==> config.mk <==
export PLATFORM = asap7
export DESIGN_NAME = mips_bus_arbiter
export DESIGN_NICKNAME = d
export VERILOG_FILES = /design/src/rtl/mips_bus_pkg.sv /design/src/rtl/mips_bus_arb_pick.sv /design/src/rtl/mips_bus_arbiter.sv
export SDC_FILE = /design/constraint.sdc
export NUM_CORES = 1
export LEC_CHECK = 0
export CAP_MARGIN = 20
export CORE_MARGIN = 1
export CORE_UTILIZATION = 40
export CORNER = BC
export CTS_BUF_LIST = BUFx2_ASAP7_75t_R BUFx4_ASAP7_75t_R BUFx8_ASAP7_75t_R
export DETAILED_ROUTE_END_ITERATION = 6
export DONT_BUFFER_PORTS = 1
export PLACE_DENSITY = 0.67
export SLEW_MARGIN = 0
export SYNTH_ARGS = -nofsm -noshare
export SYNTH_HDL_FRONTEND = slang
export SYNTH_SLANG_ARGS = --single-unit
==> constraint.sdc <==
# times in ps, capacitances in fF
create_clock -name clk -period 200 [get_ports clk]
set_clock_uncertainty 20 [all_clocks]
set_input_delay 20 -clock clk [delete_from_list [all_inputs] [get_ports clk]]
set_output_delay 20 -clock clk [all_outputs]
set_load 1 [all_outputs]
==> src/rtl/mips_bus_pkg.sv <==
// Shared types and constants for the two-master MIPS bus arbiter.
package mips_bus_pkg;

  localparam int ADDR_W = 32;
  localparam int DATA_W = 32;
  localparam int BE_W   = 4;

  typedef enum logic [1:0] {
    IDLE = 2'd0,
    GNT0 = 2'd1,
    GNT1 = 2'd2
  } arb_state_t;

  localparam logic [1:0] GNT_NONE = 2'b00;
  localparam logic [1:0] GNT_M0   = 2'b01;
  localparam logic [1:0] GNT_M1   = 2'b10;

endpackage

==> src/rtl/mips_bus_arb_pick.sv <==
// Combinational requester picker; MIPS_BUS_ARB_RR_EN selects round-robin,
// otherwise M0 has fixed priority and `last` is ignored.
module mips_bus_arb_pick
  import mips_bus_pkg::*;
(
  input  logic [1:0] req,
  input  logic [1:0] last,
  output logic [1:0] pick
);

`ifdef MIPS_BUS_ARB_RR_EN
  always_comb begin
    pick = GNT_NONE;
    if (req == 2'b11) pick = (last == GNT_M0) ? GNT_M1 : GNT_M0;
    else if (req[0])  pick = GNT_M0;
    else if (req[1])  pick = GNT_M1;
  end
`else
  logic unused_last;
  assign unused_last = ^last;

  always_comb begin
    pick = GNT_NONE;
    if (req[0])      pick = GNT_M0;
    else if (req[1]) pick = GNT_M1;
  end
`endif

endmodule

==> src/rtl/mips_bus_arbiter.sv <==
// Two-master / one-slave Avalon-style arbiter with per-transfer stall watchdog.
// Define MIPS_BUS_ARB_RR_EN for round-robin tie-break (default: M0 priority).
//   state | meaning
//   IDLE  | no owner, slave strobes low, picking next requester
//   GNT0  | M0 owns the slave until s_waitrequest=0 or watchdog abort
//   GNT1  | M1 owns the slave until s_waitrequest=0 or watchdog abort
module mips_bus_arbiter
  import mips_bus_pkg::*;
#(
  parameter int unsigned       TIMEOUT_CYCLES = 1024,
  parameter logic [DATA_W-1:0] ABORT_DATA     = 32'hDEADBEEF
) (
  input  logic              clk,
  input  logic              reset_n,
  input  logic [ADDR_W-1:0] m0_address,
  input  logic              m0_read,
  input  logic              m0_write,
  input  logic [DATA_W-1:0] m0_writedata,
  input  logic [BE_W-1:0]   m0_byteenable,
  output logic [DATA_W-1:0] m0_readdata,
  output logic              m0_waitrequest,
  input  logic [ADDR_W-1:0] m1_address,
  input  logic              m1_read,
  input  logic              m1_write,
  input  logic [DATA_W-1:0] m1_writedata,
  input  logic [BE_W-1:0]   m1_byteenable,
  output logic [DATA_W-1:0] m1_readdata,
  output logic              m1_waitrequest,
  output logic [ADDR_W-1:0] s_address,
  output logic              s_read,
  output logic              s_write,
  output logic [DATA_W-1:0] s_writedata,
  output logic [BE_W-1:0]   s_byteenable,
  input  logic [DATA_W-1:0] s_readdata,
  input  logic              s_waitrequest,
  output logic [1:0]        grant,
  output logic              timeout_err
);

  localparam int             CNT_W   = (TIMEOUT_CYCLES < 1) ? 1 : $clog2(TIMEOUT_CYCLES + 1);
  localparam logic [CNT_W-1:0] CNT_MAX = '1;
  localparam logic [CNT_W-1:0] TO_VAL  = CNT_W'(TIMEOUT_CYCLES);
  localparam bit             WDOG_EN = (TIMEOUT_CYCLES != 0);

  arb_state_t       state_q, state_d;
  logic [CNT_W-1:0] cnt_q, cnt_d;
  logic             terr_q, terr_d;
  logic [1:0]       req, last, pick;
  logic             abort;

  assign req   = {m1_read | m1_write, m0_read | m0_write};
  assign abort = WDOG_EN && (state_q != IDLE) && (cnt_q == TO_VAL);

  mips_bus_arb_pick u_pick (
    .req  (req),
    .last (last),
    .pick (pick)
  );

`ifdef MIPS_BUS_ARB_RR_EN
  logic [1:0] last_q, last_d;

  assign last_d = (state_q == IDLE && pick != GNT_NONE) ? pick : last_q;
  assign last   = last_q;

  always_ff @(posedge clk) begin
    if (!reset_n) last_q <= GNT_M1;
    else          last_q <= last_d;
  end
`else
  assign last = GNT_M1;
`endif

  always_comb begin
    state_d = state_q;
    cnt_d   = cnt_q;
    terr_d  = terr_q;
    case (state_q)
      IDLE: begin
        cnt_d = '0;
        if (pick == GNT_M0)      state_d = GNT0;
        else if (pick == GNT_M1) state_d = GNT1;
      end
      GNT0, GNT1: begin
        if (abort) begin
          state_d = IDLE;
          terr_d  = 1'b1;
        end else if (!s_waitrequest) begin
          state_d = IDLE;
        end else if (cnt_q != CNT_MAX) begin
          cnt_d = cnt_q + CNT_W'(1);
        end
      end
      default: state_d = IDLE;
    endcase
  end

  always_ff @(posedge clk) begin
    if (!reset_n) begin
      state_q <= IDLE;
      cnt_q   <= '0;
      terr_q  <= 1'b0;
    end else begin
      state_q <= state_d;
      cnt_q   <= cnt_d;
      terr_q  <= terr_d;
    end
  end

  // Owner's fields pass straight through; an abort kills the strobes and fakes a completion.
  always_comb begin
    s_address      = '0;
    s_read         = 1'b0;
    s_write        = 1'b0;
    s_writedata    = '0;
    s_byteenable   = '0;
    m0_waitrequest = 1'b1;
    m0_readdata    = '0;
    m1_waitrequest = 1'b1;
    m1_readdata    = '0;
    grant          = GNT_NONE;
    case (state_q)
      GNT0: begin
        grant          = GNT_M0;
        s_address      = m0_address;
        s_writedata    = m0_writedata;
        s_byteenable   = m0_byteenable;
        s_write        = m0_write & ~abort;
        s_read         = m0_read & ~m0_write & ~abort;
        m0_waitrequest = s_waitrequest & ~abort;
        m0_readdata    = abort ? ABORT_DATA : s_readdata;
      end
      GNT1: begin
        grant          = GNT_M1;
        s_address      = m1_address;
        s_writedata    = m1_writedata;
        s_byteenable   = m1_byteenable;
        s_write        = m1_write & ~abort;
        s_read         = m1_read & ~m1_write & ~abort;
        m1_waitrequest = s_waitrequest & ~abort;
        m1_readdata    = abort ? ABORT_DATA : s_readdata;
      end
      default: ;
    endcase
  end

  assign timeout_err = terr_q;

endmodule

# Yosys cells after proc, flatten, opt, wreduce, memory -nomap -nowiden

Index checks and enable logic that the tools add are counted.

Reduce and logical (&&, ||, !) cells: 8
Eq/ne operators: 11
$add $sub $neg: 1
Multiplexer cells: 22
Bitwise operators: 12

Operators with widths:

| kind                                                             | count |
|---|---|
| 32-bit one-hot mux with 2 select lines                           | 2 |
| 32-bit two-way mux                                               | 3 |
| 11-bit two-way mux                                               | 3 |
| 11-bit one-hot mux with 2 select lines                           | 1 |
| 2-bit two-way mux                                                | 6 |
| 11-bit by 1-bit adder with 11-bit output (second input constant) | 1 |
| 11-bit == test (second input constant)                           | 1 |
| 11-bit inequality test (second input constant)                   | 1 |
| 2-bit one-hot mux with 2 select lines                            | 2 |
| 4-bit one-hot mux with 2 select lines                            | 1 |
| 1-bit bitwise AND                                                | 7 |
| 2-bit inequality test (second input constant)                    | 3 |
| 3-bit inequality test (second input constant)                    | 2 |
| 2-bit by 1-bit == test with 1-bit output (second input constant) | 2 |
| 2-bit == test (second input constant)                            | 2 |
| 1-bit one-hot mux with 2 select lines                            | 2 |
| 2-bit AND reduction                                              | 2 |
| 4-bit AND reduction                                              | 1 |
| 2-bit nonzero test                                               | 2 |
| 1-bit NOT                                                        | 3 |
| 2-bit zero test                                                  | 1 |
| 1-bit two-way mux                                                | 2 |
| 1-bit bitwise OR                                                 | 2 |
| 2-bit OR reduction                                               | 1 |
| 1-bit logical AND                                                | 1 |

Bits in registers: 14

# Depth between registers and ports, before layout

Gate-level depths: netlist (run 1).

Word-level depth: 7
Gate-level depth with buffers: 7
Mapped depth without buffers: 5

# Hierarchy

Synthesis (run 1) repeated with hierarchy kept, for this count alone.

Cells, all modules: 268
Area total of the unflattened synthesis: 30.006 µm²

Modules (own cells, without submodules):

| module            | area an instance (µm²) | seq. area each (µm²) | cells each | times used |
|---|---|---|---|---|
| mips_bus_arbiter  | 29.729                 | 4.082                | 265        | 1 |
| mips_bus_arb_pick | 0.277                  | 0.000                | 3          | 1 |

# Worst setup path before layout (run 1)

Ideal clock, no wire load.

Path kind: reg2reg
From: reg cnt_q[9]
To: reg cnt_q[7]
Required time: 164.8 ps
Slack: -11.1 ps
Cell stages (with the launch flop): 7
Data arrival time: 175.9 ps
Setup time: 15.2 ps
Clock period less this slack: 211.1 ps
Cells stage by stage: DFFHQNx1 AND3x1 AND5x1 AO21x1 BUFx3 OR2x2 OA211x2

Cells in the longest elaborated chain, start to end: 4
Elaborated cells between the ends (all ways): 6
Those cells by class: 4 x eq/ne; 2 x reduce/logical

RTL lines:

| what                                     | line                    | RTL |
|---|---|---|
| from (decl)                              | mips_bus_arbiter.sv:46  | `logic [CNT_W-1:0] cnt_q, cnt_d;` |
| from (signal assigned)                   | mips_bus_arbiter.sv:105 | `cnt_q <= cnt_d;` |
| 11-bit == test                           | mips_bus_arbiter.sv:52  | `assign abort = WDOG_EN && (state_q != IDLE) && (cnt_q == TO_VAL);` |
| 1-bit logical AND                        | mips_bus_arbiter.sv:52  |  |
| 2-bit inequality test (no source line)   | n/a                     |  |
| 4-bit AND reduction (no source line) (*) | n/a                     |  |

Mark *: on every way between the ends. The rest lies on a longest branch, timed or not.
A chain may end at the register's enable or synchronous reset.

# Worst setup path after layout (run 1)

From: reg cnt_q[6]
To: out m0_readdata[2]

Cells in the longest elaborated chain, start to end: 4

RTL lines:

| what               | line                    | RTL |
|---|---|---|
| 11-bit == test     | mips_bus_arbiter.sv:52  |  |
| 1-bit logical AND  | mips_bus_arbiter.sv:52  |  |
| 32-bit two-way mux | mips_bus_arbiter.sv:131 | `m0_readdata = abort ? ABORT_DATA : s_readdata;` |
| 32-bit two-way mux | mips_bus_arbiter.sv:122 | `case (state_q)` |
| to (decl)          | mips_bus_arbiter.sv:20  | `output logic [DATA_W-1:0] m0_readdata,` |

Every way passes these cells.

==> impl_metrics.py, run 1 <==
metrics = {
    "place": {
        "portBuffers": 0,
        "dp.cells": 328,
        "gp_congestion": 0.7262,
        "hpwl_microns": 1364,
        "placed_area_sq_um": 32.60,
        "dpl_worst_slack_ps": -1.644,
    },
    "status": {
        "violations": "setup timing",
        "outcome": "finished, violations left",
    },
    "critical_path": {
        "worstSetupPathType": "flop to primary output",
        "critPathMaxFanout": 8,
        "cp.arrival_ps": 185,
        "start_kind": "flop",
        "cp-end-kind": "primary output",
        "cp.required_ps": 160,
    },
    "cts": {
        "clock_latency_ps": 32,
        "cts_tree": "done",
        "cts_buffer_depth": 2,
        "cts-root-buf": "BUFx2",
        "numCtsBuffers": 3,
        "htreeDepth": 1,
        "cts.sinks": 14,
        "clkTransAtPathRegs_ps": 21,
    },
    "floorplanning": {
        "die_h_microns": 10.68,
        "io_pins": 314,
        "placementRows": 31,
        "die_w_microns": 10.68,
        "initial_core_util_pct": 41.63,
        "core-area_sq_um": 72.32,
        "dieArea_sq_um": 114.0,
    },
    "final_layout": {
        "final_area_sq_um": 42.53,
        "stdcell_count": 380,
        "fin_nets": 494,
        "final_layout_size_suffix_gt1_share_pct": 74.53,
        "n_fill_cell": 363,
        "area_delta_synth_final_pct": 41.26,
        "antenna_cells": 0,
        "fin_util_pct": 58.81,
    },
    "yosys": {
        "syn_inst": 269,
        "syn_nets": 444,
        "syn_area_sq_um": 30.11,
        "synth.distinct_cells": 26,
        "synth_top_cells_by_area": "AO22x1 31%, OA21x2 17%, DFFHQNx1 14%",
        "async_reset_ff_share_pct": 0,
        "synth_common_cells": "70 x AO22x1, 49 x OA21x2, 31 x BUFx2, 21 x AND3x1, 15 x INVx1",
        "synth_fa_ha_area_share_pct": 0.4358,
        "avgSynthCellArea_sq_um": 0.1119,
        "synth_xor_area_share_pct": 0.5327,
        "ys_seq_area_share_pct": 13.56,
        "yosysTopAreaCellShare_pct": 30.51,
        "synthFlopType": "DFFHQNx1",
        "synth_comb_area_leader": "compound AO/OA/AOI/OAI gates",
        "synth_most_common_cell": "AO22x1",
        "ys_ff_latch": 14,
        "synth-simple-area-share_pct": 19.37,
        "ys_warn_count": 1,
        "yosysTopAreaCell": "AO22x1",
        "synth_compound_area_share_pct": 55.54,
    },
    "route": {
        "drt_drc_violations_left": 0,
        "routedWlPerCell_microns": 4.645,
        "drt-initial-drc-count": 102,
        "viasPerCell": 9.703,
        "final_antenna_net_count": 0,
        "vias": 3687,
        "first_pass_iters": 4,
        "drt_wl_total_microns": 1765,
    },
    "flow_run": {
        "cap_violations": 0,
    },
    "pwr": {
        "p_sw_share_pct": 34.79,
        "power_leakage_nw": 34.42,
        "switchingPower_w": 0.0001613,
        "irDropWorstVdd_mv": 3.366,
        "powerDensity_nw_per_um2": 10900,
        "cell_internal_pwr_w": 0.0003023,
        "power_w": 0.0004637,
        "p_comb_share_pct": 59.5,
        "p_clk_share_pct": 16.9,
        "seqPwrFrac_pct": 23.6,
    },
    "min_path": {
        "hold_path.class": "input port to flop",
    },
    "timing": {
        "slew_viol_final": 0,
        "setup_viol": 143,
        "hold_viol": 0,
        "worst-slew-pin-transition_ps": 44.18,
        "post-route-min-period_ps": 224.7,
        "rsz0062_at_grt": "true",
        "post-route-period-util_pct": 112.4,
        "max_slew_margin_pct": 86.19,
        "fmax_mhz": 4450,
        "setup_ws_ps": -24.73,
    },
    "global_routing": {
        "grt_usage_pct": 17.42,
        "grt_max_degree": 19,
        "grt_pass1_vias": 3166,
        "grt_overflow": 0,
        "grt_pass1_wl_microns": 2250,
    },
}
[power groups by stage]
stage / combinational, W / clock (W) / sequential [W]
floorplan: 0.000147 / 0 / 0.000114
global placement: 0.000177 / 0 / 0.000113
detailed placement: 0.000177 / 0 / 0.000113
CTS: 0.000267 / 0.0000779 / 0.000109
global route: 0.000282 / 0.0000808 / 0.000109
finish: 0.000276 / 0.0000784 / 0.000109
[stage by stage]
stage	setup TNS [ps]	hold slack (ps)
final	-2441	2.161
after global routing	-3009	1.863
after CTS	-2239	1.988
after detailed placement	-3.004	2.474
after global placement	-7.609	2.385
after floorplan	-201.6	13.32
[final timing paths]
path,start,endpoint,slack (ps),cells after the start
worst max register to register,state_q[1]$_SDFFE_PN0P_,cnt_q[3]$_SDFFE_PN0P_,-3,7
worst min register to register,state_q[0]$_SDFFE_PN0P_,cnt_q[10]$_SDFFE_PN0P_,29,2
worst min-delay path,reset_n,cnt_q[8]$_SDFFE_PN0P_,2,3
worst max-delay path,cnt_q[6]$_SDFFE_PN0P_,m0_readdata[2],-25,5
[what timing repair did]
action                                  in CTS  in global routing
hold buffers                                 9                  1
pin swaps                                   33                 26
setup buffers                               10                  2
gates cloned                                23                  4
resized for setup                          149                 16
endpoints found under the hold margin       14                  1
endpoints found under the setup margin     136                147
[cells in the final DEF (no fill, tap or decap), types with 4 or more instances in the layout]
master	netlist	layout
AO21x1	5	4
AND2x4	0	4
OR3x1	6	5
DFFHQNx1	14	13
BUFx3	3	22
BUFx12f	0	12
OA21x2	49	49
AND2x2	12	8
BUFx6f	0	28
OAI21x1	5	5
BUFx4f	0	5
AO22x2	0	68
AND3x1	21	21
INVx1	15	14
BUFx2	31	12
OA211x2	7	7
[flip-flops by register name (all words and copies together) (netlist names)]
signal       flops
timeout_err      1
cnt_q           11
state_q          2
[cell type report]
type	count	area, sq um	share of cell area [%]
multi-input cells	208	25.03	58.86
repair buffers	77	10.50	24.68
flip-flops and latches	14	4.097	9.633
well taps	62	1.808	4.251
inverters	15	0.6998	1.646
clock buffers	4	0.3937	0.9256
[cell families after synthesis]
| group | after synthesis |
|---|---|
| AOI/OAI and AO/OA | 141 |
| and+or+nand+nor | 63 |
| buffers and inverters | 49 |
| DFF | 14 |
| adders and majority gates | 1 |
| xor gates and xnor gates | 1 |
[per-layer routing]
metal	vias up	GRT usage (%)	routed length, microns
M7	-	0	1
M6	2	0	35
M5	30	10.65	199
M4	208	22.97	522
M3	566	25.93	609
M2	1741	28.96	397
M1	1140	-	-
[worst max-delay path, stage by stage (launching register included)]
cell and delay (ps):
DFFHQNx1 41, BUFx3 16, AND5x2 36, AND2x6 24, BUFx6f 15, OA21x2 17
Note: power is estimated with default switching activity, not from simulation.
==> run 2: changes to the inputs <==
GPL_TIMING_DRIVEN = 0   (was unset)
SLEW_MARGIN = unset   (was 0)
==> impl_metrics.py, run 2 (same netlist as run 1, synthesis figures left out) <==
metrics = {
    "status": {
        "outcome": "finished, violations left",
        "violations": "setup timing",
    },
    "cts": {
        "htreeDepth": 1,
        "cts-root-buf": "BUFx2",
        "cts_tree": "done",
        "cts.sinks": 14,
        "clkTransAtPathRegs_ps": 21,
        "clock_latency_ps": 33,
        "cts_buffer_depth": 2,
        "numCtsBuffers": 3,
    },
    "route": {
        "drt_drc_violations_left": 0,
        "vias": 3626,
        "routedWlPerCell_microns": 4.636,
        "viasPerCell": 9.774,
        "first_pass_iters": 4,
        "drt_wl_total_microns": 1720,
        "final_antenna_net_count": 0,
        "drt-initial-drc-count": 76,
    },
    "final_layout": {
        "stdcell_count": 371,
        "final_layout_size_suffix_gt1_share_pct": 67.64,
        "fin_nets": 485,
        "layout_common_cells": "49 x OA21x2, 47 x AO22x2, 31 x BUFx6f",
        "antenna_cells": 0,
        "n_fill_cell": 381,
        "largest_register_ffs": 11,
        "area_delta_synth_final_pct": 31.77,
        "top_register": "cnt_q",
        "final_common_cell": "OA21x2",
    },
    "critical_path": {
        "critPathBufInv": 1,
        "critPathSlowestCell": "DFFHQNx2",
        "start_kind": "flop",
        "cp.arrival_ps": 189,
        "cp.required_ps": 160,
        "critPathMaxFanout": 10,
        "cpLargestDelayFamily": "simple AND/OR/NAND/NOR gates",
        "slowest_delay_ps": 54,
        "cp-end-kind": "primary output",
        "worstSetupPathType": "flop to primary output",
        "cp_cell_sequence": "NAND2x2 -> AND5x2 -> AND2x4 -> BUFx6f -> OA21x2",
    },
    "pwr": {
        "power_leakage_nw": 30.43,
        "irDropWorstVdd_mv": 2.955,
        "powerDensity_nw_per_um2": 10430,
    },
    "place": {
        "dp.cells": 331,
        "hpwl_microns": 1422,
        "portBuffers": 0,
        "gp_congestion": 0.7168,
    },
    "timing": {
        "hold_ws_ps": 1.321,
        "post-route-min-period_ps": 229.3,
        "max_slew_margin_pct": 88.87,
        "setup_ws_ps": -29.30,
        "rsz0062_at_grt": "true",
        "setup_viol": 145,
        "post-route-period-util_pct": 114.7,
        "worst-slew-pin-transition_ps": 35.61,
        "slew_viol_final": 0,
        "fmax_mhz": 4361,
        "hold_viol": 0,
    },
    "flow_run": {
        "cap_violations": 0,
    },
    "global_routing": {
        "grt_pass1_wl_microns": 2184,
        "grt_max_degree": 11,
        "grt_overflow": 0,
        "grt_usage_pct": 16.84,
        "grt_pass1_vias": 3180,
    },
    "floorplanning": {
        "dieArea_sq_um": 114.0,
        "placementRows": 31,
        "io_pins": 314,
        "initial_core_util_pct": 41.63,
        "die_h_microns": 10.68,
        "core-area_sq_um": 72.32,
        "die_w_microns": 10.68,
    },
    "min_path": {
        "hold_path.class": "input port to flop",
    },
}
[run 2: cell count changes in the layout (fill, tap and decap cells not counted), sizes merged]
cell / previous run / this run
BUF: 81 / 73
AND2: 14 / 13
[run 2: repair_timing]
item	in CTS	in global routing
cloned	9	2
endpoints found under the hold margin	3	0
pin swaps	26	55
setup buffers	12	5
resized for setup	108	52
hold buffers	8	0
setup endpoints to repair	149	151
[run 2: worst paths after layout]
path | from | endpoint | slack (ps) | cells after the start
worst max-delay path | state_q[1]$_SDFFE_PN0P_ | m0_readdata[30] | -29 | 5
worst min register to register | cnt_q[6]$_SDFFE_PN0P_ | cnt_q[6]$_SDFFE_PN0P_ | 24 | 1
worst max register to register | cnt_q[0]$_SDFFE_PN0P_ | cnt_q[7]$_SDFFE_PN0P_ | -12 | 5
worst min-delay path | m0_write | state_q[0]$_SDFFE_PN0P_ | 1 | 5
[run 2: layer usage]
metal	vias up	GRT usage [%]	wire, microns
M1	1121	-	-
M2	1694	29.00	428
M3	587	24.07	587
M4	206	22.43	516
M5	18	8.777	165
M6	0	2.240	22
M7	-	0	0
[run 2: report_power, final]
group	internal, W	switching [W]	leakage, nW
sequential	0.000108	0.00000263	2.43
combinational	0.000124	0.000115	27.8
clock	0.0000267	0.0000373	0.174
[run 2: worst register-to-register path, delay by kind of cell (launching register included)]
| family | cells | stage delay (ps) |
|---|---|---|
| AO/OA/AOI/OAI | 1 | 20 |
| flip-flops | 1 | 50 |
| AND/OR/NAND/NOR | 4 | 117 |
[run 2: area by class of cell]
type | count | area [sq um] | share of cell area, %
multi-input cells | 207 | 24.51 | 61.78
well taps | 62 | 1.808 | 4.557
flip-flops and latches | 14 | 4.126 | 10.40
clock buffers | 4 | 0.2916 | 0.7350
plain buffers | 34 | 4.476 | 11.28
repair buffers | 35 | 3.791 | 9.555
inverters | 15 | 0.6707 | 1.691
[run 2: through the flow]
stage	instance area [sq um]	setup TNS, ps	utilization, %	setup slack [ps]	total power (W)
final	39.67	-2620	54.86	-29.30	0.0004138
after global routing	39.67	-3146	54.86	-31.26	0.0004203
after CTS	37.72	-2570	52.16	-27.20	0.0003888
after detailed placement	32.08	-921.3	44.35	-13.92	0.0002920
after global placement	32.08	-859.9	44.35	-14.19	0.0002915
after floorplan	30.27	-201.6	-	-4.291	0.0002607
